===== src/rtl/field_dispatch_pkg.sv =====
// Shared types and constants for the protobuf field dispatcher: wire types,
// FSM encodings and the lane classification rule.
package field_dispatch_pkg;

    localparam int IDX_W                = 10;
    localparam int DEFAULT_MAX_INFLIGHT = 512;
    localparam int DEFAULT_CNT_W        = 11;

    localparam logic [2:0] WT_VARINT = 3'd0;
    localparam logic [2:0] WT_FIX64  = 3'd1;
    localparam logic [2:0] WT_LEN    = 3'd2;
    localparam logic [2:0] WT_SGRP   = 3'd3;
    localparam logic [2:0] WT_EGRP   = 3'd4;
    localparam logic [2:0] WT_FIX32  = 3'd5;

    typedef enum logic [4:0] {
        INIT    = 5'b00001,
        WAIT    = 5'b00010,
        V_ISSUE = 5'b00100,
        R_ISSUE = 5'b01000,
        DROP    = 5'b10000
    } state_e;

    typedef enum logic [1:0] {
        LANE_VARINT = 2'd0,
        LANE_RAW    = 2'd1,
        LANE_UNSUP  = 2'd2
    } lane_e;

    // Group markers (SGRP/EGRP) and the reserved codes 6/7 fall into LANE_UNSUP.
    function automatic lane_e classifyWireType(input logic [2:0] wt);
        case (wt)
            WT_VARINT:                 return LANE_VARINT;
            WT_FIX64, WT_LEN, WT_FIX32: return LANE_RAW;
            default:                   return LANE_UNSUP;
        endcase
    endfunction

endpackage


===== src/rtl/field_dispatch_if.sv =====
// Bundle of the descriptor FIFO, lane FIFO and merge-stage signals around the
// dispatcher. The master modport is the dispatcher itself.
interface field_dispatch_if;

    logic                                  in_fifo_empty;
    logic [2:0]                            in_fifo_q;
    logic                                  in_fifo_pop;
    logic                                  varint_fifo_full;
    logic                                  varint_fifo_clr;
    logic                                  varint_fifo_push;
    logic [field_dispatch_pkg::IDX_W-1:0]  varint_fifo_index;
    logic                                  raw_fifo_full;
    logic                                  raw_fifo_clr;
    logic                                  raw_fifo_push;
    logic [field_dispatch_pkg::IDX_W-1:0]  raw_fifo_index;
    logic                                  retire;
    logic                                  busy;
    logic                                  err;

    modport master (
        input  in_fifo_empty, in_fifo_q, varint_fifo_full, raw_fifo_full, retire,
        output in_fifo_pop, varint_fifo_clr, varint_fifo_push, varint_fifo_index,
               raw_fifo_clr, raw_fifo_push, raw_fifo_index, busy, err
    );

    modport slave (
        output in_fifo_empty, in_fifo_q, varint_fifo_full, raw_fifo_full, retire,
        input  in_fifo_pop, varint_fifo_clr, varint_fifo_push, varint_fifo_index,
               raw_fifo_clr, raw_fifo_push, raw_fifo_index, busy, err
    );

endinterface


===== src/rtl/field_dispatch_credit_counter.sv =====
// Up/down in-flight record counter: issue adds a credit use, retire returns one.
// A retire with nothing outstanding is ignored and reported as underflow.
module credit_counter #(
    parameter int MAX_COUNT = 512,
    parameter int CNT_W     = 11
) (
    input  logic clk,
    input  logic reset,
    input  logic clear_i,
    input  logic issue_i,
    input  logic retire_i,
    output logic at_max_o,
    output logic nonzero_o,
    output logic underflow_o
);

    localparam logic [CNT_W-1:0] MaxCount = CNT_W'(MAX_COUNT);

    logic [CNT_W-1:0] count_q;
    logic [CNT_W-1:0] count_d;
    logic             retireOk;

    assign retireOk = retire_i && (count_q != '0);

    always_comb begin
        count_d = count_q;
        if (clear_i) begin
            count_d = '0;
        end else if (issue_i && !retireOk && (count_q != MaxCount)) begin
            count_d = count_q + CNT_W'(1);
        end else if (!issue_i && retireOk) begin
            count_d = count_q - CNT_W'(1);
        end
    end

    always_ff @(posedge clk) begin
        if (reset) begin
            count_q <= '0;
        end else begin
            count_q <= count_d;
        end
    end

    assign at_max_o    = (count_q == MaxCount);
    assign nonzero_o   = (count_q != '0);
    assign underflow_o = retire_i && (count_q == '0) && !clear_i;

endmodule


===== src/rtl/field_dispatch.sv =====
// Field dispatcher: pops wire-typed descriptors in strict order and steers them
// to the varint or raw lane with a wrapping index, bounded by in-flight credits.
module field_dispatch
    import field_dispatch_pkg::*;
#(
    parameter int MAX_INFLIGHT = DEFAULT_MAX_INFLIGHT,
    parameter int CNT_W        = DEFAULT_CNT_W
) (
    input  logic          clk,
    input  logic          reset,
    field_dispatch_if.master bus
);

    state_e             state_q;
    state_e             state_d;
    logic [IDX_W-1:0]   idx_q;
    logic [IDX_W-1:0]   idx_d;
    logic               err_q;
    logic               err_d;

    logic               vClr;
    logic               rClr;
    logic               vPush;
    logic               rPush;
    logic               pop;
    logic               atMax;
    logic               nonzero;
    logic               underflow;
    lane_e              headLane;

    assign headLane = classifyWireType(bus.in_fifo_q);

    credit_counter #(
        .MAX_COUNT (MAX_INFLIGHT),
        .CNT_W     (CNT_W)
    ) u_credit (
        .clk         (clk),
        .reset       (reset),
        .clear_i     (state_q == INIT),
        .issue_i     (vPush | rPush),
        .retire_i    (bus.retire),
        .at_max_o    (atMax),
        .nonzero_o   (nonzero),
        .underflow_o (underflow)
    );

    // Unsupported heads are dropped without needing a credit; supported heads
    // wait for both a credit and room in their own lane, never bypassing.
    always_comb begin
        state_d = state_q;
        idx_d   = idx_q;
        err_d   = err_q | underflow;
        vClr    = 1'b0;
        rClr    = 1'b0;
        vPush   = 1'b0;
        rPush   = 1'b0;
        pop     = 1'b0;
        case (state_q)
            INIT: begin
                vClr    = 1'b1;
                rClr    = 1'b1;
                idx_d   = '0;
                state_d = WAIT;
            end
            WAIT: begin
                if (!bus.in_fifo_empty) begin
                    if (headLane == LANE_UNSUP) begin
                        state_d = DROP;
                    end else if (!atMax) begin
                        if (headLane == LANE_VARINT && !bus.varint_fifo_full) begin
                            state_d = V_ISSUE;
                        end else if (headLane == LANE_RAW && !bus.raw_fifo_full) begin
                            state_d = R_ISSUE;
                        end
                    end
                end
            end
            V_ISSUE: begin
                vPush   = 1'b1;
                pop     = 1'b1;
                idx_d   = idx_q + IDX_W'(1);
                state_d = WAIT;
            end
            R_ISSUE: begin
                rPush   = 1'b1;
                pop     = 1'b1;
                idx_d   = idx_q + IDX_W'(1);
                state_d = WAIT;
            end
            DROP: begin
                pop     = 1'b1;
                err_d   = 1'b1;
                state_d = WAIT;
            end
            default: begin
                state_d = INIT;
            end
        endcase
    end

    always_ff @(posedge clk) begin
        if (reset) begin
            state_q <= INIT;
            idx_q   <= '0;
            err_q   <= 1'b0;
        end else begin
            state_q <= state_d;
            idx_q   <= idx_d;
            err_q   <= err_d;
        end
    end

    assign bus.in_fifo_pop       = pop;
    assign bus.varint_fifo_clr   = vClr;
    assign bus.varint_fifo_push  = vPush;
    assign bus.varint_fifo_index = idx_q;
    assign bus.raw_fifo_clr      = rClr;
    assign bus.raw_fifo_push     = rPush;
    assign bus.raw_fifo_index    = idx_q;
    assign bus.busy              = nonzero;
    assign bus.err               = err_q;

endmodule


===== src/flat_wrapper.sv =====
// flat-port wrapper written by rule: the top's interface ports become plain ports
module field_dispatch_flat import field_dispatch_pkg::*;
#(
    parameter int MAX_INFLIGHT = DEFAULT_MAX_INFLIGHT,
    parameter int CNT_W        = DEFAULT_CNT_W
)
  (clk, reset, bus_in_fifo_empty, bus_in_fifo_q, bus_varint_fifo_full, bus_raw_fifo_full, bus_retire, bus_in_fifo_pop, bus_varint_fifo_clr, bus_varint_fifo_push, bus_varint_fifo_index, bus_raw_fifo_clr, bus_raw_fifo_push, bus_raw_fifo_index, bus_busy, bus_err);
  field_dispatch_if bus_i ();
  input  logic clk;
  input  logic reset;
  input wire logic [$bits(bus_i.in_fifo_empty)-1:0] bus_in_fifo_empty;
  input wire logic [$bits(bus_i.in_fifo_q)-1:0] bus_in_fifo_q;
  input wire logic [$bits(bus_i.varint_fifo_full)-1:0] bus_varint_fifo_full;
  input wire logic [$bits(bus_i.raw_fifo_full)-1:0] bus_raw_fifo_full;
  input wire logic [$bits(bus_i.retire)-1:0] bus_retire;
  output wire logic [$bits(bus_i.in_fifo_pop)-1:0] bus_in_fifo_pop;
  output wire logic [$bits(bus_i.varint_fifo_clr)-1:0] bus_varint_fifo_clr;
  output wire logic [$bits(bus_i.varint_fifo_push)-1:0] bus_varint_fifo_push;
  output wire logic [$bits(bus_i.varint_fifo_index)-1:0] bus_varint_fifo_index;
  output wire logic [$bits(bus_i.raw_fifo_clr)-1:0] bus_raw_fifo_clr;
  output wire logic [$bits(bus_i.raw_fifo_push)-1:0] bus_raw_fifo_push;
  output wire logic [$bits(bus_i.raw_fifo_index)-1:0] bus_raw_fifo_index;
  output wire logic [$bits(bus_i.busy)-1:0] bus_busy;
  output wire logic [$bits(bus_i.err)-1:0] bus_err;
  assign bus_i.in_fifo_empty = bus_in_fifo_empty;
  assign bus_i.in_fifo_q = bus_in_fifo_q;
  assign bus_i.varint_fifo_full = bus_varint_fifo_full;
  assign bus_i.raw_fifo_full = bus_raw_fifo_full;
  assign bus_i.retire = bus_retire;
  assign bus_in_fifo_pop = bus_i.in_fifo_pop;
  assign bus_varint_fifo_clr = bus_i.varint_fifo_clr;
  assign bus_varint_fifo_push = bus_i.varint_fifo_push;
  assign bus_varint_fifo_index = bus_i.varint_fifo_index;
  assign bus_raw_fifo_clr = bus_i.raw_fifo_clr;
  assign bus_raw_fifo_push = bus_i.raw_fifo_push;
  assign bus_raw_fifo_index = bus_i.raw_fifo_index;
  assign bus_busy = bus_i.busy;
  assign bus_err = bus_i.err;
  field_dispatch #(.MAX_INFLIGHT(MAX_INFLIGHT), .CNT_W(CNT_W)) u_core (.clk(clk), .reset(reset), .bus(bus_i));
endmodule

===== config.mk =====
export PLATFORM = ihp-sg13g2
export DESIGN_NAME = field_dispatch_flat
export DESIGN_NICKNAME = d
export VERILOG_FILES = /design/src/rtl/field_dispatch_pkg.sv /design/src/rtl/field_dispatch_if.sv /design/src/rtl/field_dispatch_credit_counter.sv /design/src/rtl/field_dispatch.sv /design/src/flat_wrapper.sv
export SDC_FILE = /design/constraint.sdc
export NUM_CORES = 1
export LEC_CHECK = 0
export BUFFER_PORTS_ARGS = -buffer_cell sg13g2_buf_2
export CAP_MARGIN = 10
export CORE_MARGIN = 24
export CORE_UTILIZATION = 35
export CTS_CLUSTER_SIZE = 4
export DETAILED_ROUTE_END_ITERATION = 12
export PLACE_DENSITY = 0.61
export SLEW_MARGIN = 20
export SYNTH_ARGS = -nofsm -noshare
export SYNTH_HDL_FRONTEND = slang
export SYNTH_SLANG_ARGS = --single-unit

===== constraint.sdc =====
create_clock -name clk -period 2.2 [get_ports clk]
set_clock_uncertainty 0.2 [all_clocks]
set_input_delay 0.22 -clock clk [delete_from_list [all_inputs] [get_ports clk]]
set_output_delay 0.22 -clock clk [all_outputs]
set_load 0.03 [all_outputs]

===== ihp-sg13g2_excerpts/config.mk =====
# From ihp-sg13g2/config.mk (excerpt)
# The design's config.mk overrides what is set with ?=.
export DONT_USE_CELLS += \
sg13g2_lgcp_1 \
sg13g2_sighold \
sg13g2_slgcp_1 \
sg13g2_dfrbp_2
export CORE_MARGIN ?= 17.5
export PLACE_DENSITY ?= 0.65
export MIN_ROUTING_LAYER    ?= Metal2
export MAX_ROUTING_LAYER    ?= Metal5

===== ihp-sg13g2_excerpts/tech.lef =====
# From ihp-sg13g2/lef/sg13g2_tech.lef (excerpt)
LAYER Metal2
  TYPE ROUTING ;
  DIRECTION VERTICAL ;
  PITCH 0.48 ;
  WIDTH 0.20 ;
END Metal2
LAYER Metal3
  TYPE ROUTING ;
  DIRECTION HORIZONTAL ;
  PITCH 0.42 ;
  WIDTH 0.20 ;
END Metal3
LAYER Metal4
  TYPE ROUTING ;
  DIRECTION VERTICAL ;
  PITCH 0.48 ;
  WIDTH 0.20 ;
END Metal4
LAYER Metal5
  TYPE ROUTING ;
  DIRECTION HORIZONTAL ;
  PITCH 0.42 ;
  WIDTH 0.20 ;
END Metal5
# From ihp-sg13g2/lef/sg13g2_stdcell.lef (excerpt)
SITE CoreSite
  CLASS CORE ;
  SIZE 0.48 BY 3.78 ;
END CoreSite

===== ihp-sg13g2_excerpts/setRC.tcl =====
# From ihp-sg13g2/setRC.tcl (excerpt)
# kohm/um and pF/um, for estimates until the routed wires are extracted.
set_layer_rc -layer Metal2 -resistance 2.53519E-03 -capacitance 1.69121E-04
set_layer_rc -layer Metal3 -resistance 1.54329E-03 -capacitance 1.82832E-04
set_layer_rc -layer Metal4 -resistance 6.31424E-04 -capacitance 1.66454E-04
set_layer_rc -layer Metal5 -resistance 6.84051E-04 -capacitance 8.57431E-05
set_wire_rc -signal -resistance 2.07259E-03 -capacitance 1.73072E-04
set_wire_rc -clock -resistance 2.48603E-03 -capacitance 1.44812E-04

===== ihp-sg13g2_excerpts/cells.lib =====
/* Parts of the Liberty data used for synthesis and timing (excerpt, values as in the source). It
   holds, for a selection of cell families, the type with the most instances after synthesis (run
   1). Some cells of the worst setup path after layout (run 1) are included. Delay tables are given
   for some arcs of that path, cut to the rows and columns near its slews and loads. Of an arc's
   conditions, only those that set its delay on the path are kept. Further tables are examples, with
   their first few index points only. Other cells, attributes and tables are omitted. */
/* ihp-sg13g2/lib/sg13g2_stdcell_typ_1p20V_25C.lib */
library (sg13g2_stdcell_typ_1p20V_25C) {
  delay_model : table_lookup;
  capacitive_load_unit (1,pf);
  leakage_power_unit : "1pW";
  time_unit : "1ns";
  voltage_unit : "1V";
  input_threshold_pct_fall : 50;
  input_threshold_pct_rise : 50;
  nom_temperature : 25;
  nom_voltage : 1.2;
  output_threshold_pct_fall : 50;
  output_threshold_pct_rise : 50;
  slew_lower_threshold_pct_fall : 20;
  slew_lower_threshold_pct_rise : 20;
  slew_upper_threshold_pct_fall : 80;
  slew_upper_threshold_pct_rise : 80;
  operating_conditions (sg13g2_stdcell_typ_1p20V_25C) {
    process : 1;
    temperature : 25;
    voltage : 1.2;
  }
  power_lut_template (POWER_7x7ds1) {
    variable_1 : input_transition_time;
    variable_2 : total_output_net_capacitance;
  }
  lu_table_template (TIMING_DELAY_7x7ds1) {
    variable_1 : input_net_transition;
    variable_2 : total_output_net_capacitance;
  }
  power_lut_template (passive_POWER_7x1ds1) {
    variable_1 : input_transition_time;
  }
  cell (sg13g2_and2_1) {
    area : 9.072;
    cell_leakage_power : 137.61;
    pin (X) {
      direction : "output";
      function : "(A*B)";
    }
    pin (A) {
      direction : "input";
      capacitance : 0.00254256;
      rise_capacitance : 0.00254437;
      fall_capacitance : 0.00254074;
    }
    pin (B) {
      direction : "input";
      capacitance : 0.00253612;
      rise_capacitance : 0.0025895;
      fall_capacitance : 0.00248274;
    }
  }
  cell (sg13g2_buf_1) {
    area : 7.2576;
    cell_leakage_power : 110.317;
    pin (X) {
      direction : "output";
      function : "A";
    }
    pin (A) {
      direction : "input";
      capacitance : 0.00226339;
      rise_capacitance : 0.00229273;
      fall_capacitance : 0.00223405;
    }
  }
  cell (sg13g2_buf_2) {
    area : 9.072;
    pin (X) {
      direction : "output";
      function : "A";
      timing () {
        related_pin : "A";
        timing_sense : positive_unate;
        timing_type : combinational;
        cell_rise (TIMING_DELAY_7x7ds1) {
          index_1 ("0.0186, 0.0966");
          index_2 ("0.001, 0.0468");
          values ( \
            "0.0560683, 0.126202", \
            "0.0935084, 0.164723" \
          );
        }
      }
    }
    pin (A) {
      direction : "input";
      capacitance : 0.00261926;
      rise_capacitance : 0.002663;
      fall_capacitance : 0.00257552;
    }
  }
  cell (sg13g2_dfrbpq_1) {
    area : 48.9888;
    cell_leakage_power : 510.516;
    pin (Q) {
      direction : "output";
      function : "IQ";
      timing () {
        related_pin : "CLK";
        timing_sense : non_unate;
        timing_type : rising_edge;
        cell_fall (TIMING_DELAY_7x7ds1) {
          index_1 ("0.0186, 0.0966");
          index_2 ("0.001, 0.0234, 0.039");
          values ( \
            "0.154285, 0.209118, 0.243731", \
            "0.191894, 0.246853, 0.281603" \
          );
        }
      }
    }
    pin (CLK) {
      direction : "input";
      capacitance : 0.00276968;
      rise_capacitance : 0.00296935;
      fall_capacitance : 0.00253673;
      internal_power () {
        rise_power (passive_POWER_7x1ds1) {
          index_1 ("0.0186, 0.0966, 0.174");
          values ( \
            "0.0110468, 0.0106605, 0.0106869" \
          );
        }
      }
    }
    pin (D) {
      direction : "input";
      capacitance : 0.00141962;
      rise_capacitance : 0.00140953;
      fall_capacitance : 0.00142972;
    }
    pin (RESET_B) {
      direction : "input";
      capacitance : 0.00508666;
      rise_capacitance : 0.00509659;
      fall_capacitance : 0.00507838;
    }
    ff (IQ,IQN) {
      clear : "RESET_B'";
      clocked_on : "CLK";
      next_state : "D";
    }
  }
  cell (sg13g2_nand2_1) {
    area : 7.2576;
    pin (Y) {
      direction : "output";
      function : "!(A*B)";
      timing () {
        related_pin : "A";
        timing_sense : negative_unate;
        timing_type : combinational;
        cell_fall (TIMING_DELAY_7x7ds1) {
          index_1 ("0.0966, 0.174, 0.3294");
          index_2 ("0.0234, 0.039, 0.0648");
          values ( \
            "0.165599, 0.230177, 0.335584", \
            "0.201198, 0.27019, 0.377409", \
            "0.257155, 0.338092, 0.455491" \
          );
        }
      }
    }
    pin (A) {
      direction : "input";
      capacitance : 0.00288593;
      rise_capacitance : 0.00292764;
      fall_capacitance : 0.00284422;
    }
    pin (B) {
      direction : "input";
      capacitance : 0.00297812;
      rise_capacitance : 0.00309603;
      fall_capacitance : 0.0028602;
    }
  }
  cell (sg13g2_nand4_1) {
    area : 10.8864;
    cell_leakage_power : 91.5718;
    pin (Y) {
      direction : "output";
      function : "!(A*B*C*D)";
    }
    pin (A) {
      direction : "input";
      capacitance : 0.00287103;
      rise_capacitance : 0.00290247;
      fall_capacitance : 0.00283958;
    }
    pin (B) {
      direction : "input";
      capacitance : 0.00301034;
      rise_capacitance : 0.00310698;
      fall_capacitance : 0.00291369;
    }
    pin (C) {
      direction : "input";
      capacitance : 0.00302907;
      rise_capacitance : 0.00313842;
      fall_capacitance : 0.00291972;
    }
    pin (D) {
      direction : "input";
      capacitance : 0.00299934;
      rise_capacitance : 0.00312127;
      fall_capacitance : 0.00287742;
    }
  }
  cell (sg13g2_nor2_1) {
    area : 7.2576;
    cell_leakage_power : 82.9235;
    pin (Y) {
      direction : "output";
      function : "!(A+B)";
      internal_power () {
        related_pin : "B";
        rise_power (POWER_7x7ds1) {
          index_1 ("0.0186, 0.0966");
          index_2 ("0.001, 0.0234, 0.039");
          values ( \
            "0.00214703, 0.00254861, 0.00255102", \
            "0.00206685, 0.00230515, 0.00233929" \
          );
        }
      }
    }
    pin (A) {
      direction : "input";
      capacitance : 0.00304068;
      rise_capacitance : 0.00301218;
      fall_capacitance : 0.00306918;
    }
    pin (B) {
      direction : "input";
      capacitance : 0.00291906;
      rise_capacitance : 0.00299277;
      fall_capacitance : 0.00284534;
    }
  }
  cell (sg13g2_nor3_1) {
    area : 9.072;
    pin (Y) {
      direction : "output";
      function : "!(A+B+C)";
      timing () {
        related_pin : "B";
        timing_sense : negative_unate;
        timing_type : combinational;
        cell_rise (TIMING_DELAY_7x7ds1) {
          index_1 ("0.0186, 0.0966");
          index_2 ("0.001, 0.0234, 0.039");
          values ( \
            "0.0713288, 0.270165, 0.406929", \
            "0.0964829, 0.298894, 0.436026" \
          );
        }
      }
    }
    pin (A) {
      direction : "input";
      capacitance : 0.00301098;
      rise_capacitance : 0.00297013;
      fall_capacitance : 0.00305182;
    }
    pin (B) {
      direction : "input";
      capacitance : 0.00302226;
      rise_capacitance : 0.00301265;
      fall_capacitance : 0.00303188;
    }
    pin (C) {
      direction : "input";
      capacitance : 0.00289876;
      rise_capacitance : 0.00297618;
      fall_capacitance : 0.00282134;
    }
  }
  cell (sg13g2_o21ai_1) {
    area : 9.072;
    pin (Y) {
      direction : "output";
      function : "!((A1+A2)*B1)";
      timing () {
        related_pin : "B1";
        timing_sense : negative_unate;
        timing_type : combinational;
        when : "(!A1 * A2)";
        cell_rise (TIMING_DELAY_7x7ds1) {
          index_1 ("0.0966, 0.174, 0.3294");
          index_2 ("0.001, 0.0234");
          values ( \
            "0.049992, 0.147256", \
            "0.0625123, 0.18345", \
            "0.0802571, 0.241576" \
          );
        }
      }
    }
    pin (A1) {
      direction : "input";
      capacitance : 0.00337155;
      rise_capacitance : 0.00346418;
      fall_capacitance : 0.00327892;
    }
    pin (A2) {
      direction : "input";
      capacitance : 0.0033406;
      rise_capacitance : 0.00352754;
      fall_capacitance : 0.00315366;
    }
    pin (B1) {
      direction : "input";
      capacitance : 0.00320963;
      rise_capacitance : 0.00329962;
      fall_capacitance : 0.00311964;
    }
  }
}

# Yosys cells after proc, flatten, opt, wreduce, memory -nomap -nowiden
# Index checks and enable logic that the tools add are counted.
[totals]
register_bits = 27
latchBits = 0
ram_bits = 0
romBits = 0
in_bits = 9
word_cells = 64
n_memories = 0
[op_classes]
addsub = 3
n_mul = 0
div_mod_pow = 0
magnitude_cmp = 0
n_eq_ne = 15
shifts = 0
mux = 15
bitwise_logic = 2
n_reduce_logical = 25
[ops]
columns = ["operator", "count"]
rows = [
  ["two-way mux 5 bit", 5],
  ["two-way mux 11 bit", 2],
  ["one-hot mux 10 bit (2 select lines)", 1],
  ["adder 11 x 1 -> 11 bit, second input constant", 1],
  ["equality test 11 x 10 -> 1 bit, second input constant", 1],
  ["zero test 11 bit", 1],
  ["!= test 11 x 10 -> 1 bit, second input constant", 1],
  ["nonzero test 11 bit", 1],
  ["subtractor 11 x 1 -> 11 bit, second input constant", 1],
  ["adder 10 x 1 -> 10 bit, second input constant", 1],
  ["one-hot mux 5 bit (2 select lines)", 1],
  ["logical AND 1 bit", 8],
  ["OR reduction 3 bit", 2],
  ["equality test 5 x 1 -> 1 bit, second input constant", 1],
  ["equality test 5 x 2 -> 1 bit, second input constant", 1],
  ["equality test 5 x 3 -> 1 bit, second input constant", 1],
  ["equality test 5 x 4 -> 1 bit, second input constant", 1],
  ["equality test 5 bit, second input constant", 1],
  ["zero test 1 bit", 5],
  ["two-way mux 1 bit", 5],
  ["!= test 4 x 1 -> 1 bit, second input constant", 1],
  ["one-hot mux 2 bit (2 select lines)", 1],
  ["nonzero test 2 bit", 2],
  ["OR reduction 2 bit", 2],
  ["12 further kinds", 13],
]

# Depth between registers and ports, before layout
# Gate-level depths: netlist (run 1).
[logic_depth]
ltp_word = 11
ltp_mapped = 6
mapped_depth_nobuf = 5

# Cells and area by module
# From an unflattened synthesis (run 1), not the netlist that was laid out.
[hier_totals]
hier_cells = 233
area_unflattened_um2 = 3380.2
[by_module_without_submodules]
columns = ["mod", "instances", "cells_per_inst", "area_per_inst_um2"]
rows = [
  ["credit_counter", 1, 124, 1696.4],
  ["field_dispatch", 1, 109, 1683.8],
]

# Least setup slack after synthesis (run 1)
# Ideal clock, no wire load.
[synth_path]
kind = "register to register"
startpoint = "register u_core.u_credit.count_q[8]"
endpoint = "register u_core.u_credit.count_q[1]"
arrival_ns = 1.268
required_time_ns = 1.878
slack_ns = 0.610
path_stages_with_launch = 6
period_less_slack_ns = 1.590
cell_sequence = "dfrbpq_1 > nor4_2 > nand4_1 > nor2b_1 > a22oi_1 > mux2_1"
[synth_via]
elab_chain_cells = 6
elab_cells_between_ends = 9
cone_classes = "1 x eq/ne; 1 x mux; 7 x reduce/logical"
[synth_rtl]
columns = ["item", "line", "text"]
rows = [
  ["start: declaration", "field_dispatch_credit_counter.sv:19", "logic [CNT_W-1:0] count_q;"],
  ["start signal: assignment", "field_dispatch_credit_counter.sv:40", "count_q <= count_d;"],
  ["nonzero test 11 bit *", "n/a", ""],
  ["named net bus_busy", "flat_wrapper.sv:23", "output wire logic [$bits(bus_i.busy)-1:0] bus_busy;"],
  ["logical AND 1 bit *", "field_dispatch_credit_counter.sv:23", "assign retireOk = retire_i && (count_q != '0);"],
  ["zero test 1 bit", "field_dispatch_credit_counter.sv:29", "end else if (issue_i && !retireOk && (count_q != MaxCount)) begin"],
  ["logical AND 1 bit (2 in a row)", "field_dispatch_credit_counter.sv:29", ""],
  ["two-way mux 11 bit / nonzero test 2 bit (equally long branches)", "n/a", ""],
]
# The timed path passes the listed nets; every way through them passes the cells marked *.
# A chain may end at the register's enable or synchronous reset.

# Final worst setup path (run 1)
[layout_path]
startpoint = "register u_core.state_q[4]"
endpoint = "output port bus_in_fifo_pop"
[layout_via]
elab_chain_cells = 3
elab_cells_between_ends = 5
cone_classes = "3 x eq/ne; 1 x mux; 1 x reduce/logical"
[layout_rtl]
columns = ["item", "line", "text"]
rows = [
  ["start: declaration", "field_dispatch.sv:14", "state_e state_q;"],
  ["start signal: assignment", "field_dispatch.sv:107", "state_q <= state_d;"],
  ["equality test 5 x 3 -> 1 bit (tied with other cells)", "field_dispatch.sv:58", "case (state_q)"],
  ["OR reduction 3 bit (no line) *", "n/a", ""],
  ["two-way mux 1 bit *", "field_dispatch.sv:58", ""],
  ["end: declaration", "flat_wrapper.sv:16", "output wire logic [$bits(bus_i.in_fifo_pop)-1:0] bus_in_fifo_pop;"],
]
# Every way passes the cells marked *; elsewhere a longest branch is shown, timed or not.

# Use of the excerpt's cells after synthesis (run 1)
[synth_cells_by_type]
columns = ["cell_type", "count", "total_area_um2"]
rows = [
  ["nor2_1", 32, 232.2],
  ["dfrbpq_1", 27, 1322.7],
  ["buf_1", 16, 116.1],
  ["nand4_1", 13, 141.5],
  ["and2_1", 11, 99.8],
  ["nor3_1", 10, 90.7],
  ["nand2_1", 10, 72.6],
  ["o21ai_1", 8, 72.6],
  ["buf_2", 1, 9.1],
  ["other types (21)", 92, 1117.5],
  ["total", 220, 3274.8],
]

# Cell delays on the worst setup path of the routed design (run 1)
# Loads are pin plus wire capacitance. Wire resistance can move a delay away from a plain table lookup.
[layout_launch]
kind = "register to output"
launch_clk_at_ns = 0.1964
[layout_path_arcs]
columns = ["cell_type", "arc", "edges", "input_wire_delay_ns", "input_slew_ns", "fanout", "load_cap_pF", "cell_delay_ns"]
rows = [
  ["dfrbpq_1", "CLK to Q", "rise to fall", 0.0000, 0.0506, 6, 0.0263, 0.2308],
  ["nor3_1", "B to Y", "fall to rise", 0.0002, 0.0862, 5, 0.0232, 0.2930],
  ["nand2_1", "A to Y", "rise to fall", 0.0005, 0.3152, 6, 0.0326, 0.2990],
  ["o21ai_1", "B1 to Y", "fall to rise", 0.0004, 0.2399, 1, 0.0033, 0.0840],
  ["buf_2", "A to X", "rise to rise", 0.0000, 0.0750, 1, 0.0334, 0.1329],
]
[layout_capture]
arrival_ns = 1.2378
required_time_ns = 1.7800
slack_ns = 0.5422

==> metrics.md, run 1 <==
| Metric | Value |
|---|---|
| Status | finished, final reports clean |
| Final GP Congestion | 0.5064 |
| Multi-input combinational cell area | 1764 µm² |
| Switching pwr | 0.3752 mW |
| Gr usage total | 0.04095 |
| Post-route DRC | 0 |
| Hold Crit Start | bus_varint_fifo_full |
| 1st-iter DRT viols | 69 |
| Leading area contributor after synthesis | dfrbpq_1 |
| Synth cell types | 30 |
| Post-route ant nets | 0 |
| Num ports | 36 |
| Initial antenna violation count | 0 |
| Die Area | 20950 µm² |
| Cell Rows | 24 |
| Maximum cell stage delay along the critical path | 300 ps |
| Smallest hold slack | 14.73 ps |
| Wl on Metal2 | 3103 µm |
| Sequential area share after synthesis | 0.4039 |
| Final setup fails | 0 |
| Commonest cells after routing, fill and taps aside | buf_2 (35), nor2_1 (32), dfrbpq_1 (27), tiehi (27), nand4_1 (13) |
| Syn Std Cell Area | 3275 µm² |
| Crit. End Element | output port |
| Worst-case clock buffer depth | 2 |
| Synth Warn # | 1 |
| Max Slew Vio Count | 0 |
| Reg2reg end | u_core.u_credit.count_q[4] |
| Vias in the first global route | 1646 |
| Max-fanout violation count | 0 |
| Sequential fraction of design power | 0.555 |
| Reg2Reg Depth | 6 |
| Root Buffer Master | buf_4 |
| Crit path max-delay family | simple AND/OR/NAND/NOR gates |
| Gate Count Post-Synth | 220 |
| R2R Setup Slk | 570 ps |
| Critical R2R Launch | u_core.state_q[0] |
| DPL Wire Length | 5035 µm |
| Minimum clock period after layout | 1658 ps |
| PD cells | 348.7 nW/µm² |
| CP Cell Sequence | nor3_1 > nand2_1 > o21ai_1 > buf_2 |
| Largest vdd supply drop | 2.085 mV |
| Tap cell count | 0 |
| Most common cell after layout, fill and taps aside | buf_2 |
| Core ar. | 8753 µm² |
| Internal power | 0.9469 mW |
| Synth Register Bits | 27 |
| Number of clock sinks | 27 |
| # diodes | 0 |
| Setup TNS | 0 ps |
| Drt total wl | 6307 µm |
| Later-pin clock latency in the skew report | 200 ps |
| Vias post-DR | 1614 |
| Via density | 5.785 |
| GRT Residual Overflow | 0 |
| Pleak | 324.5 nW |
| Total CTS buffers | 5 |
| Critical path class | reg -> out |
| Sw frac | 0.2837 |
| DP Cell Count | 272 |
| Power share of the clock group | 0.148 |
| Largest net degree at the start of global routing | 9 |
| Hold Crit Endpoint | u_core.state_q[2] |
| NumNets Final | 289 |
| Power Total | 1.322 mW |
| Slowest CP cell | nand2_1 |
| Seq. cell area | 1323 µm² |
| CTS tree | done |
| Yosys top cell area share | 0.4039 |
| Hold crit path type | in -> reg |
| Crit path max fanout | 6 |
| Slew HR | 0.8652 |
| Clk slew on worst S/H paths | 50 ps |
| Comb power frac | 0.298 |
| Final hold violation count | 0 |
| WL Metal3 | 2968 µm |
| RSZ-0062 raised after global routing | no |
| Slew at the pin closest to its max-slew limit | 337.9 ps |
| Post-DR wirelength/cell | 22.61 µm |
| IO Port Bufs | 35 |
| Max Clk Rate | 603.2 MHz |
| CP Data Required Time | 1780 ps |
| Initial Util | 0.3742 |
| P&R area growth vs syn | 15.79% |
| Critical Path Source Type | register |
| Global-route wire length before repair | 10080 µm |
| Die height | 144.7 µm |
| Period utilisation layout | 0.7535 |
| Area contributors post-synth | dfrbpq_1 (40%), nor2_1 (7.1%), mux2_1 (5.0%), xor2_1 (4.4%), nand4_1 (4.3%) |
| Post-Layout Cell Count | 279 |
| WP buf/inv | 1 |
| Fraction of layout cells with a size suffix above 1 | 0.1505 |
| Die W | 144.7 µm |
| Worst Path Arrival | 1240 ps |
| Max Cap Violations | 0 |
| WL Metal4 | 235 µm |
| Post-synthesis area per instance | 14.89 µm² |
| Iteration count of the initial detailed-routing pass | 4 |
| # fillers | 549 |
| Worst hold path depth | 3 |
| CTS H-tree depth | 2 |
-- worst min-delay path: cells and delay by family --
| family | cells | cell delay [ps] |
|---|---|---|
| AND/OR/NAND/NOR | 2 | 110 |
| buffers and inverters | 1 | 60 |
-- per-stage QoR --
step	area [µm²]	setup slack, ps	util
finish	3792	542.2	0.4333
global route	3792	380.6	0.4333
global placement	3698	602.7	0.4225
floorplan	3464	610.4	-
detailed placement	3698	597.6	0.4225
CTS	3792	532.5	0.4333
-- power by group through the flow --
stage	Clock, mW	Combinational [mW]	Sequential [mW]
6_report	0.195	0.394	0.733
5_1_grt	0.229	0.437	0.735
4_1_cts	0.209	0.395	0.732
3_5_place_dp	0	0.392	0.743
3_3_place_gp	0	0.393	0.743
2_1_floorplan	0	0.300	0.742
-- state kept, by name, summed over array words and instances (netlist names) --
| signal | flops |
|---|---|
| u_core.bus.err | 1 |
| u_core.bus.raw_fifo_index | 10 |
| u_core.u_credit.count_q | 11 |
| u_core.state_q | 5 |
-- kinds of logic (layout without fill, tap and decap cells) --
family                 Yosys count  count (layout)  synth area share
AND/OR/NAND/NOR                120             120            0.3496
flip-flops                      27              27            0.4039
AO/OA/AOI/OAI                   26              26           0.08139
buffers and inverters           24              57           0.05540
XOR/XNOR                        13              13           0.05762
multiplexers                     9               9           0.04986
other                            1              27          0.002216
-- cell type report --
type	instances	area share
Tie cell	27	0.05167
Timing Repair Buffer	45	0.1053
Multi-Input combinational cell	168	0.4651
Inverter	6	0.008612
Sequential cell	27	0.3488
Clock inverter	1	0.001435
Clock buffer	5	0.01914
-- metal layers --
layer | part of all wire | track usage
Metal5 | 0 | 0
Metal4 | 0.037 | 0
Metal3 | 0.47 | 0.06773
Metal2 | 0.49 | 0.09953
-- repair_timing --
item / 4_1_cts / 5_1_grt
hold endpoints to repair: 1 / 0
setup buffers: 0 / 0
hold buffers: 1 / 0
resized for setup: 0 / 0
-- Yosys cell counts --
cell type  count
a21o_1         3
xnor2_1        3
and2_1        11
nand4_1       13
buf_1         16
nand2_1       10
nor2b_1        2
or4_1          2
dfrbpq_1      27
a22oi_1        5
inv_1          6
and4_1         4
xor2_1        10
nand3b_1       1
mux2_1         9
nand2b_1       6
nor2_1        32
and3_1         5
nor4_2         2
buf_2          1
nand3_1        7
a21oi_1        8
a221oi_1       2
or2_1          4
nor4_1         6
o21ai_1        8
buf_8          1
tiehi          1
nor3_1        10
or3_1          5
-- worst max path at each step --
stage / slack, ps / cells after the start / from / end
global route: 380 / 4 / u_core.state_q[4] / bus_in_fifo_pop
global placement: 600 / 6 / u_core.state_q[0] / u_core.u_credit.count_q[4]
detailed placement: 600 / 6 / u_core.state_q[0] / u_core.bus.raw_fifo_index[6]
finish: 540 / 4 / u_core.state_q[4] / bus_in_fifo_pop
CTS: 530 / 4 / u_core.state_q[4] / bus_in_fifo_pop
floorplan: 610 / 5 / u_core.u_credit.count_q[8] / u_core.u_credit.count_q[1]
Note: power is estimated with default switching activity, not from simulation.
==> run 2: changes to the inputs <==
--- a/config.mk
+++ b/config.mk
@@ -11,7 +11,7 @@
 export CORE_UTILIZATION = 35
 export CTS_CLUSTER_SIZE = 4
 export DETAILED_ROUTE_END_ITERATION = 12
-export PLACE_DENSITY = 0.61
+export PLACE_DENSITY = 0.63
 export SLEW_MARGIN = 20
 export SYNTH_ARGS = -nofsm -noshare
 export SYNTH_HDL_FRONTEND = slang
==> constraint.sdc (replaced) <==
create_clock -name clk -period 1.48 [get_ports clk]
set_clock_uncertainty 0.2 [all_clocks]
set_input_delay 0.148 -clock clk [delete_from_list [all_inputs] [get_ports clk]]
set_output_delay 0.148 -clock clk [all_outputs]
set_load 0.03 [all_outputs]
==> run 2 against run 1 <==
Non-clock buffer count grew 35. Utilization rose by 4.2 points. Flip-flop and latch count stayed put. Sequential share of layout area shrank 2.9 points. Clock power rose by 45%. Cell count grew 13%. Design area rose by 9.6%. Total power is 55% higher. Register-to-register slack lost 560 ps. Via count grew 8.6%. Count of clock-buffer cells in the layout stayed put. Largest power group unchanged. Highest routed layer unchanged.
==> metrics.md, run 2 (synthesized netlist as in run 1, its figures left out) <==
| Metric | Value |
|---|---|
| Vias post-DR | 1753 (was 1614) |
| Drt total wl | 6550 µm (was 6307 µm) |
| Most common cell after layout, fill and taps aside | buf_2 (unchanged) |
| Tap cell count | 0 (unchanged) |
| Pleak | 307.9 nW (was 324.5 nW) |
| Crit path depth | 6 (was 4) |
| Die Area | 20950 µm² (unchanged) |
| Status | finished, final reports clean (unchanged) |
| Hold crit path type | in -> reg (unchanged) |
| Vias in the first global route | 1714 (was 1646) |
| Later-pin clock latency in the skew report | 200 ps (about the same) |
| Max reg flops | 11 (unchanged) |
| Final setup fails | 0 (unchanged) |
| CP Launch Point | u_core.u_credit.count_q[1] (was u_core.state_q[4]) |
| NumNets Final | 324 (was 289) |
| Largest vdd supply drop | 3.123 mV (was 2.085 mV) |
| Max Slew Vio Count | 0 (unchanged) |
| Max Clk Rate | 681.9 MHz |
| PD cells | 494.4 nW/µm² (was 348.7 nW/µm²) |
| PnR worst setup slack | 13.48 ps (was 542.2 ps) |
| Commonest cells after routing, fill and taps aside | buf_2 (42), nor2_1 (31), buf_1 (31) (was buf_2 (35), nor2_1 (32), dfrbpq_1 (27), tiehi (27), nand4_1 (13)) |
| Worst Path Arrival | 1340 ps (was 1240 ps) |
| IO Port Bufs | 35 (unchanged) |
| Final hold violation count | 0 (unchanged) |
| Slew HR | 0.9043 (was 0.8652) |
| Critical path class | reg -> reg (was reg -> out) |
| Number of clock sinks | 27 (unchanged) |
| Critical Path Source Type | register (unchanged) |
| Die height | 144.7 µm (unchanged) |
| Iteration count of the initial detailed-routing pass | 4 (unchanged) |
| Initial Util | 0.3742 (unchanged) |
| Power Total | 2.055 mW (was 1.322 mW) |
| Maximum cell stage delay along the critical path | 240 ps (was 300 ps) |
| 1st-iter DRT viols | 84 (was 69) |
| Critical R2R Launch | u_core.u_credit.count_q[1] (was u_core.state_q[0]) |
| Period utilisation layout | 0.9909 |
| DPL Wire Length | 5175 µm (was 5035 µm) |
| Max Cap Violations | 0 (unchanged) |
| Gr usage total | 0.04160 (was 0.04095) |
| RSZ-0062 raised after global routing | yes (was no) |
| GRT Residual Overflow | 0 (unchanged) |
| # diodes | 0 (unchanged) |
| P&R area growth vs syn | 26.93% (was 15.79%) |
| Clk slew on worst S/H paths | 50 ps (about the same) |
| Final GP Congestion | 0.5215 (was 0.5064) |
| Core ar. | 8753 µm² (unchanged) |
| CTS H-tree depth | 2 (unchanged) |
| Crit path capture | u_core.u_credit.count_q[10] (was bus_in_fifo_pop) |
| Minimum clock period after layout | 1467 ps |
| Fraction of layout cells with a size suffix above 1 | 0.1943 (was 0.1505) |
| Post-route ant nets | 0 (unchanged) |
| Via density | 5.583 (was 5.785) |
| CTS tree | done (unchanged) |
| Num ports | 36 (unchanged) |
| Root Buffer Master | buf_4 (unchanged) |
| Biggest register | u_core.u_credit.count_q (unchanged) |
| Slew at the pin closest to its max-slew limit | 240.0 ps (was 337.9 ps) |
| Crit path max-delay family | simple AND/OR/NAND/NOR gates (unchanged) |
| Total CTS buffers | 5 (unchanged) |
| CP Data Required Time | 1360 ps (was 1780 ps) |
| Wl on Metal2 | 3470 µm (was 3103 µm) |
| CP Cell Sequence | nor4_2 > nand4_1 > buf_1 > a21oi_1 > nand3_1 > mux2_1 (was nor3_1 > nand2_1 > o21ai_1 > buf_2) |
| R2R Setup Slk | 10 ps (was 570 ps) |
| Cell Rows | 24 (unchanged) |
| Die W | 144.7 µm (unchanged) |
| Post-route DRC | 0 (unchanged) |
| Reg2reg end | u_core.u_credit.count_q[10] (was u_core.u_credit.count_q[4]) |
| Largest net degree at the start of global routing | 9 (unchanged) |
| Post-DR wirelength/cell | 20.86 µm (was 22.61 µm) |
| Crit. End Element | register (was output port) |
| Global-route wire length before repair | 10220 µm (was 10080 µm) |
| Worst-case clock buffer depth | 2 (unchanged) |
| Crit path max fanout | 3 (was 6) |
| WL Metal3 | 2913 µm (was 2968 µm) |
| Initial antenna violation count | 0 (unchanged) |
| Setup TNS | 0 ps (unchanged) |
| WL Metal4 | 165 µm (was 235 µm) |
| Max-fanout violation count | 0 (unchanged) |
| WP buf/inv | 1 (unchanged) |
| Place WS | 63.19 ps (was 597.6 ps) |
| Reg2Reg Depth | 6 (unchanged) |
| Slowest CP cell | nand4_1 (was nand2_1) |
## run 2: changes by cell type in the layout (fill, tap and decap cells not counted), sizes merged
cell	previous run	this run
dlygate4sd3	1	6
buf	49	79
## run 2: tightest hold or removal path, cell delays in order
cell and delay [ps]:
buf_2 70, nand2_1 40, and2_1 80, nor3_1 30
## run 2: per-layer routing
metal	global-route usage	share of wire	vias to the layer above
Metal5	0	0	-
Metal4	0.001287	0.025	0
Metal3	0.06971	0.44	36
Metal2	0.09867	0.53	764
Metal1	-	-	953
## run 2: metrics by stage
| step | area (µm²) | hold WS, ps | utilization | instances |
|---|---|---|---|---|
| floorplan | 3478 | 3.853 | - | 246 |
| global placement | 3888 | 78.38 | 0.4442 | 295 |
| detailed placement | 3888 | 83.21 | 0.4442 | 295 |
| CTS | 4068 | 2.092 | 0.4648 | 307 |
| global route | 4157 | 22.09 | 0.4749 | 314 |
| finish | 4157 | 12.18 | 0.4749 | 314 |
## run 2: repair_timing
item	CTS	global route
setup endpoints to repair	1	15
hold endpoints to repair	6	0
hold buffers	6	0
setup buffers	0	7
resized for setup	1	7
pin swaps	0	7
## run 2: area by class of cell
cell class / count / area [µm²]
clock inverter: 1 / 5.443
timing repair buffer: 80 / 718.5
inverter: 6 / 32.66
multi-input combinational: 168 / 1802
clock buffer: 5 / 72.58
fill: 525 / 4596
sequential: 27 / 1330
tie: 27 / 196.0
## run 2: worst min-delay path by stage
stage / startpoint / endpoint / slack, ps / depth (start not counted)
global route: bus_in_fifo_q[0] / u_core.state_q[4] / 20 / 4
finish: bus_in_fifo_q[0] / u_core.state_q[4] / 10 / 4
floorplan: reset / u_core.bus.err / 4 / 1
CTS: bus_in_fifo_q[0] / u_core.state_q[4] / 2 / 4
global placement: u_core.bus.err / u_core.bus.err / 80 / 2
detailed placement: u_core.bus.err / u_core.bus.err / 80 / 2
## run 2: power breakdown
part           switching (mW)  internal [mW]  total [mW]
clock network           0.155          0.127       0.282
registers              0.0304           1.06        1.09
logic                   0.392          0.295       0.686
==> run 3: changes to the inputs <==
--- a/config.mk
+++ b/config.mk
@@ -12,6 +12,7 @@
 export CTS_CLUSTER_SIZE = 4
 export DETAILED_ROUTE_END_ITERATION = 12
 export PLACE_DENSITY = 0.63
+export SETUP_SLACK_MARGIN = 0.05
 export SLEW_MARGIN = 20
 export SYNTH_ARGS = -nofsm -noshare
 export SYNTH_HDL_FRONTEND = slang
==> run 3 against run 2 <==
Count of clock-buffer cells in the layout unchanged. Wire length increased by 0.29%. Combinational power increased by 8.2%. Global-route usage about the same. Register-to-register slack about the same. Non-clock buffer count increased by 3. Via count increased by 1.6%. Design area increased by 1.9%. Utilization increased by 0.91 points. Clock power about the same. First-iteration DRC count increased by 2.4%. Largest cell class unchanged.
==> metrics.md, run 3 (synthesized netlist as in run 1, its figures left out) <==
| Metric | Value |
|---|---|
| Worst Path Arrival | 1340 ps (about the same) |
| DPL Wire Length | 5175 µm (unchanged) |
| Tap cell count | 0 (unchanged) |
| Drt total wl | 6569 µm (was 6550 µm) |
| WL Metal3 | 2942 µm (was 2913 µm) |
| Max-fanout violation count | 0 (unchanged) |
| Minimum clock period after layout | 1460 ps (was 1467 ps) |
| Crit. End Element | register (unchanged) |
| Crit path max-delay family | simple AND/OR/NAND/NOR gates (unchanged) |
| Total CTS buffers | 5 (unchanged) |
| Worst-case clock buffer depth | 2 (unchanged) |
| CTS H-tree depth | 2 (unchanged) |
| Clk slew on worst S/H paths | 50 ps (about the same) |
| WP buf/inv | 1 (unchanged) |
| Die W | 144.7 µm (unchanged) |
| Hold Crit Start | bus_in_fifo_q[0] (unchanged) |
| Die Area | 20950 µm² (unchanged) |
| Biggest register | u_core.u_credit.count_q (unchanged) |
| Vias in the first global route | 1733 (was 1714) |
| Cell Rows | 24 (unchanged) |
| PD cells | 498.8 nW/µm² (was 494.4 nW/µm²) |
| Later-pin clock latency in the skew report | 200 ps (about the same) |
| IO Port Bufs | 35 (unchanged) |
| Crit path max fanout | 3 (unchanged) |
| Power Total | 2.113 mW (was 2.055 mW) |
| Post-route ant nets | 0 (unchanged) |
| Max Slew Vio Count | 0 (unchanged) |
| Max reg flops | 11 (unchanged) |
| Commonest cells after routing, fill and taps aside | buf_2 (44), nor2_1 (31), buf_1 (31) (was buf_2 (42), nor2_1 (31), buf_1 (31)) |
| CP Cell Sequence | nor4_2 > nand4_1 > buf_1 > a21oi_1 > nand3_1 > mux2_1 (unchanged) |
| Post-route cell area | 4237 µm² (was 4157 µm²) |
| Wl on Metal2 | 3444 µm (was 3470 µm) |
| GRT Residual Overflow | 0 (unchanged) |
| Critical path class | reg -> reg (unchanged) |
| Max Clk Rate | 684.9 MHz (was 681.9 MHz) |
| NumNets Final | 327 (was 324) |
| Die height | 144.7 µm (unchanged) |
| Slowest CP cell | nand4_1 (unchanged) |
| Root Buffer Master | buf_4 (unchanged) |
| Critical Path Source Type | register (unchanged) |
| 1st-iter DRT viols | 86 (was 84) |
| Via density | 5.618 (was 5.583) |
| Number of clock sinks | 27 (unchanged) |
| CP Launch Point | u_core.u_credit.count_q[1] (unchanged) |
| Global-route wire length before repair | 10310 µm (was 10220 µm) |
| WL Metal4 | 182 µm (was 165 µm) |
| Critical R2R Launch | u_core.u_credit.count_q[1] (unchanged) |
| Area after DPL | 3888 µm² (unchanged) |
| # diodes | 0 (unchanged) |
| Gr usage total | 0.04184 (was 0.04160) |
| Vias post-DR | 1781 (was 1753) |
| Post-route DRC | 0 (unchanged) |
| Slew at the pin closest to its max-slew limit | 226.5 ps (was 240.0 ps) |
| CTS tree | done (unchanged) |
| Maximum cell stage delay along the critical path | 250 ps (was 240 ps) |
| Core ar. | 8753 µm² (unchanged) |
| Largest vdd supply drop | 3.056 mV (was 3.123 mV) |
| Period utilisation layout | 0.9865 (was 0.9909) |
| Most common cell after layout, fill and taps aside | buf_2 (unchanged) |
| Num ports | 36 (unchanged) |
| Slew HR | 0.9097 (was 0.9043) |
| Iteration count of the initial detailed-routing pass | 4 (unchanged) |
| Hold crit path type | in -> reg (unchanged) |
| Initial Util | 0.3742 (unchanged) |
| Post-DR wirelength/cell | 20.72 µm (was 20.86 µm) |
| Smallest hold slack | 13.09 ps (was 12.18 ps) |
| Pleak | 304.6 nW (was 307.9 nW) |
| Initial antenna violation count | 0 (unchanged) |
| CP Data Required Time | 1360 ps (about the same) |
| Final GP Congestion | 0.5215 (unchanged) |
| Max Cap Violations | 0 (unchanged) |
| Fraction of layout cells with a size suffix above 1 | 0.2240 (was 0.1943) |
| Largest net degree at the start of global routing | 9 (unchanged) |
| P&R area growth vs syn | 29.36% (was 26.93%) |
| Final hold violation count | 0 (unchanged) |
| Status | finished, final reports clean (unchanged) |
| Final setup fails | 0 (unchanged) |
| RSZ-0062 raised after global routing | yes (unchanged) |
## run 3: repair_timing
action / CTS / global route
setup buffers: 2 / 8
endpoints found under the setup margin: 3 / 23
resized for setup: 1 / 17
hold buffers: 6 / 0
pin swaps: 4 / 7
hold endpoints to repair: 6 / 0
## run 3: path summary, 6_finish.rpt
check,to,slack (ps),cells after the start
min,u_core.state_q[4],10,4
max,u_core.u_credit.count_q[10],20,6
min reg2reg,u_core.bus.err,90,2
max reg2reg,u_core.u_credit.count_q[10],20,6
## run 3: worst reg2reg max path, delay by kind of cell, from the launching register on
| kind | cells | stage delay, ps |
|---|---|---|
| buffers and inverters | 1 | 140 |
| AOI/OAI and AO/OA | 1 | 130 |
| and+or+nand+nor | 3 | 550 |
| DFF | 1 | 190 |
| muxes | 1 | 140 |
## run 3: report_power, final
group          switching (mW)  internal [mW]
registers              0.0326           1.06
logic                   0.405          0.337
clock network           0.155          0.127
total                   0.592           1.52
## run 3: routing by layer
metal | global-route usage | share of wire | up-vias
Metal3 | 0.07020 | 0.45 | 32
Metal5 | 0 | 0 | -
Metal1 | - | - | 958
Metal2 | 0.09910 | 0.52 | 791
Metal4 | 0.001287 | 0.028 | 0
## run 3: metrics by stage
| stage | cells | util | setup WS (ps) | TNS [ps] |
|---|---|---|---|---|
| 6_report | 317 | 0.4840 | 19.92 | 0 |
| 5_1_grt | 317 | 0.4840 | -46.54 | -222.5 |
| 4_1_cts | 309 | 0.4664 | 54.14 | 0 |
| 3_5_place_dp | 295 | 0.4442 | 63.19 | 0 |
| 3_3_place_gp | 295 | 0.4442 | 57.29 | 0 |
| 2_1_floorplan | 246 | - | -67.94 | -165.1 |
## run 3: cell type report
cell class,count,area (µm²)
Inverter,6,32.66
Clock inverter,1,5.443
Clock buffer,5,72.58
Fill cell,519,4516
Sequential cell,27,1332
Multi-Input combinational cell,168,1847
Timing Repair Buffer,83,751.2
Tie cell,27,196.0
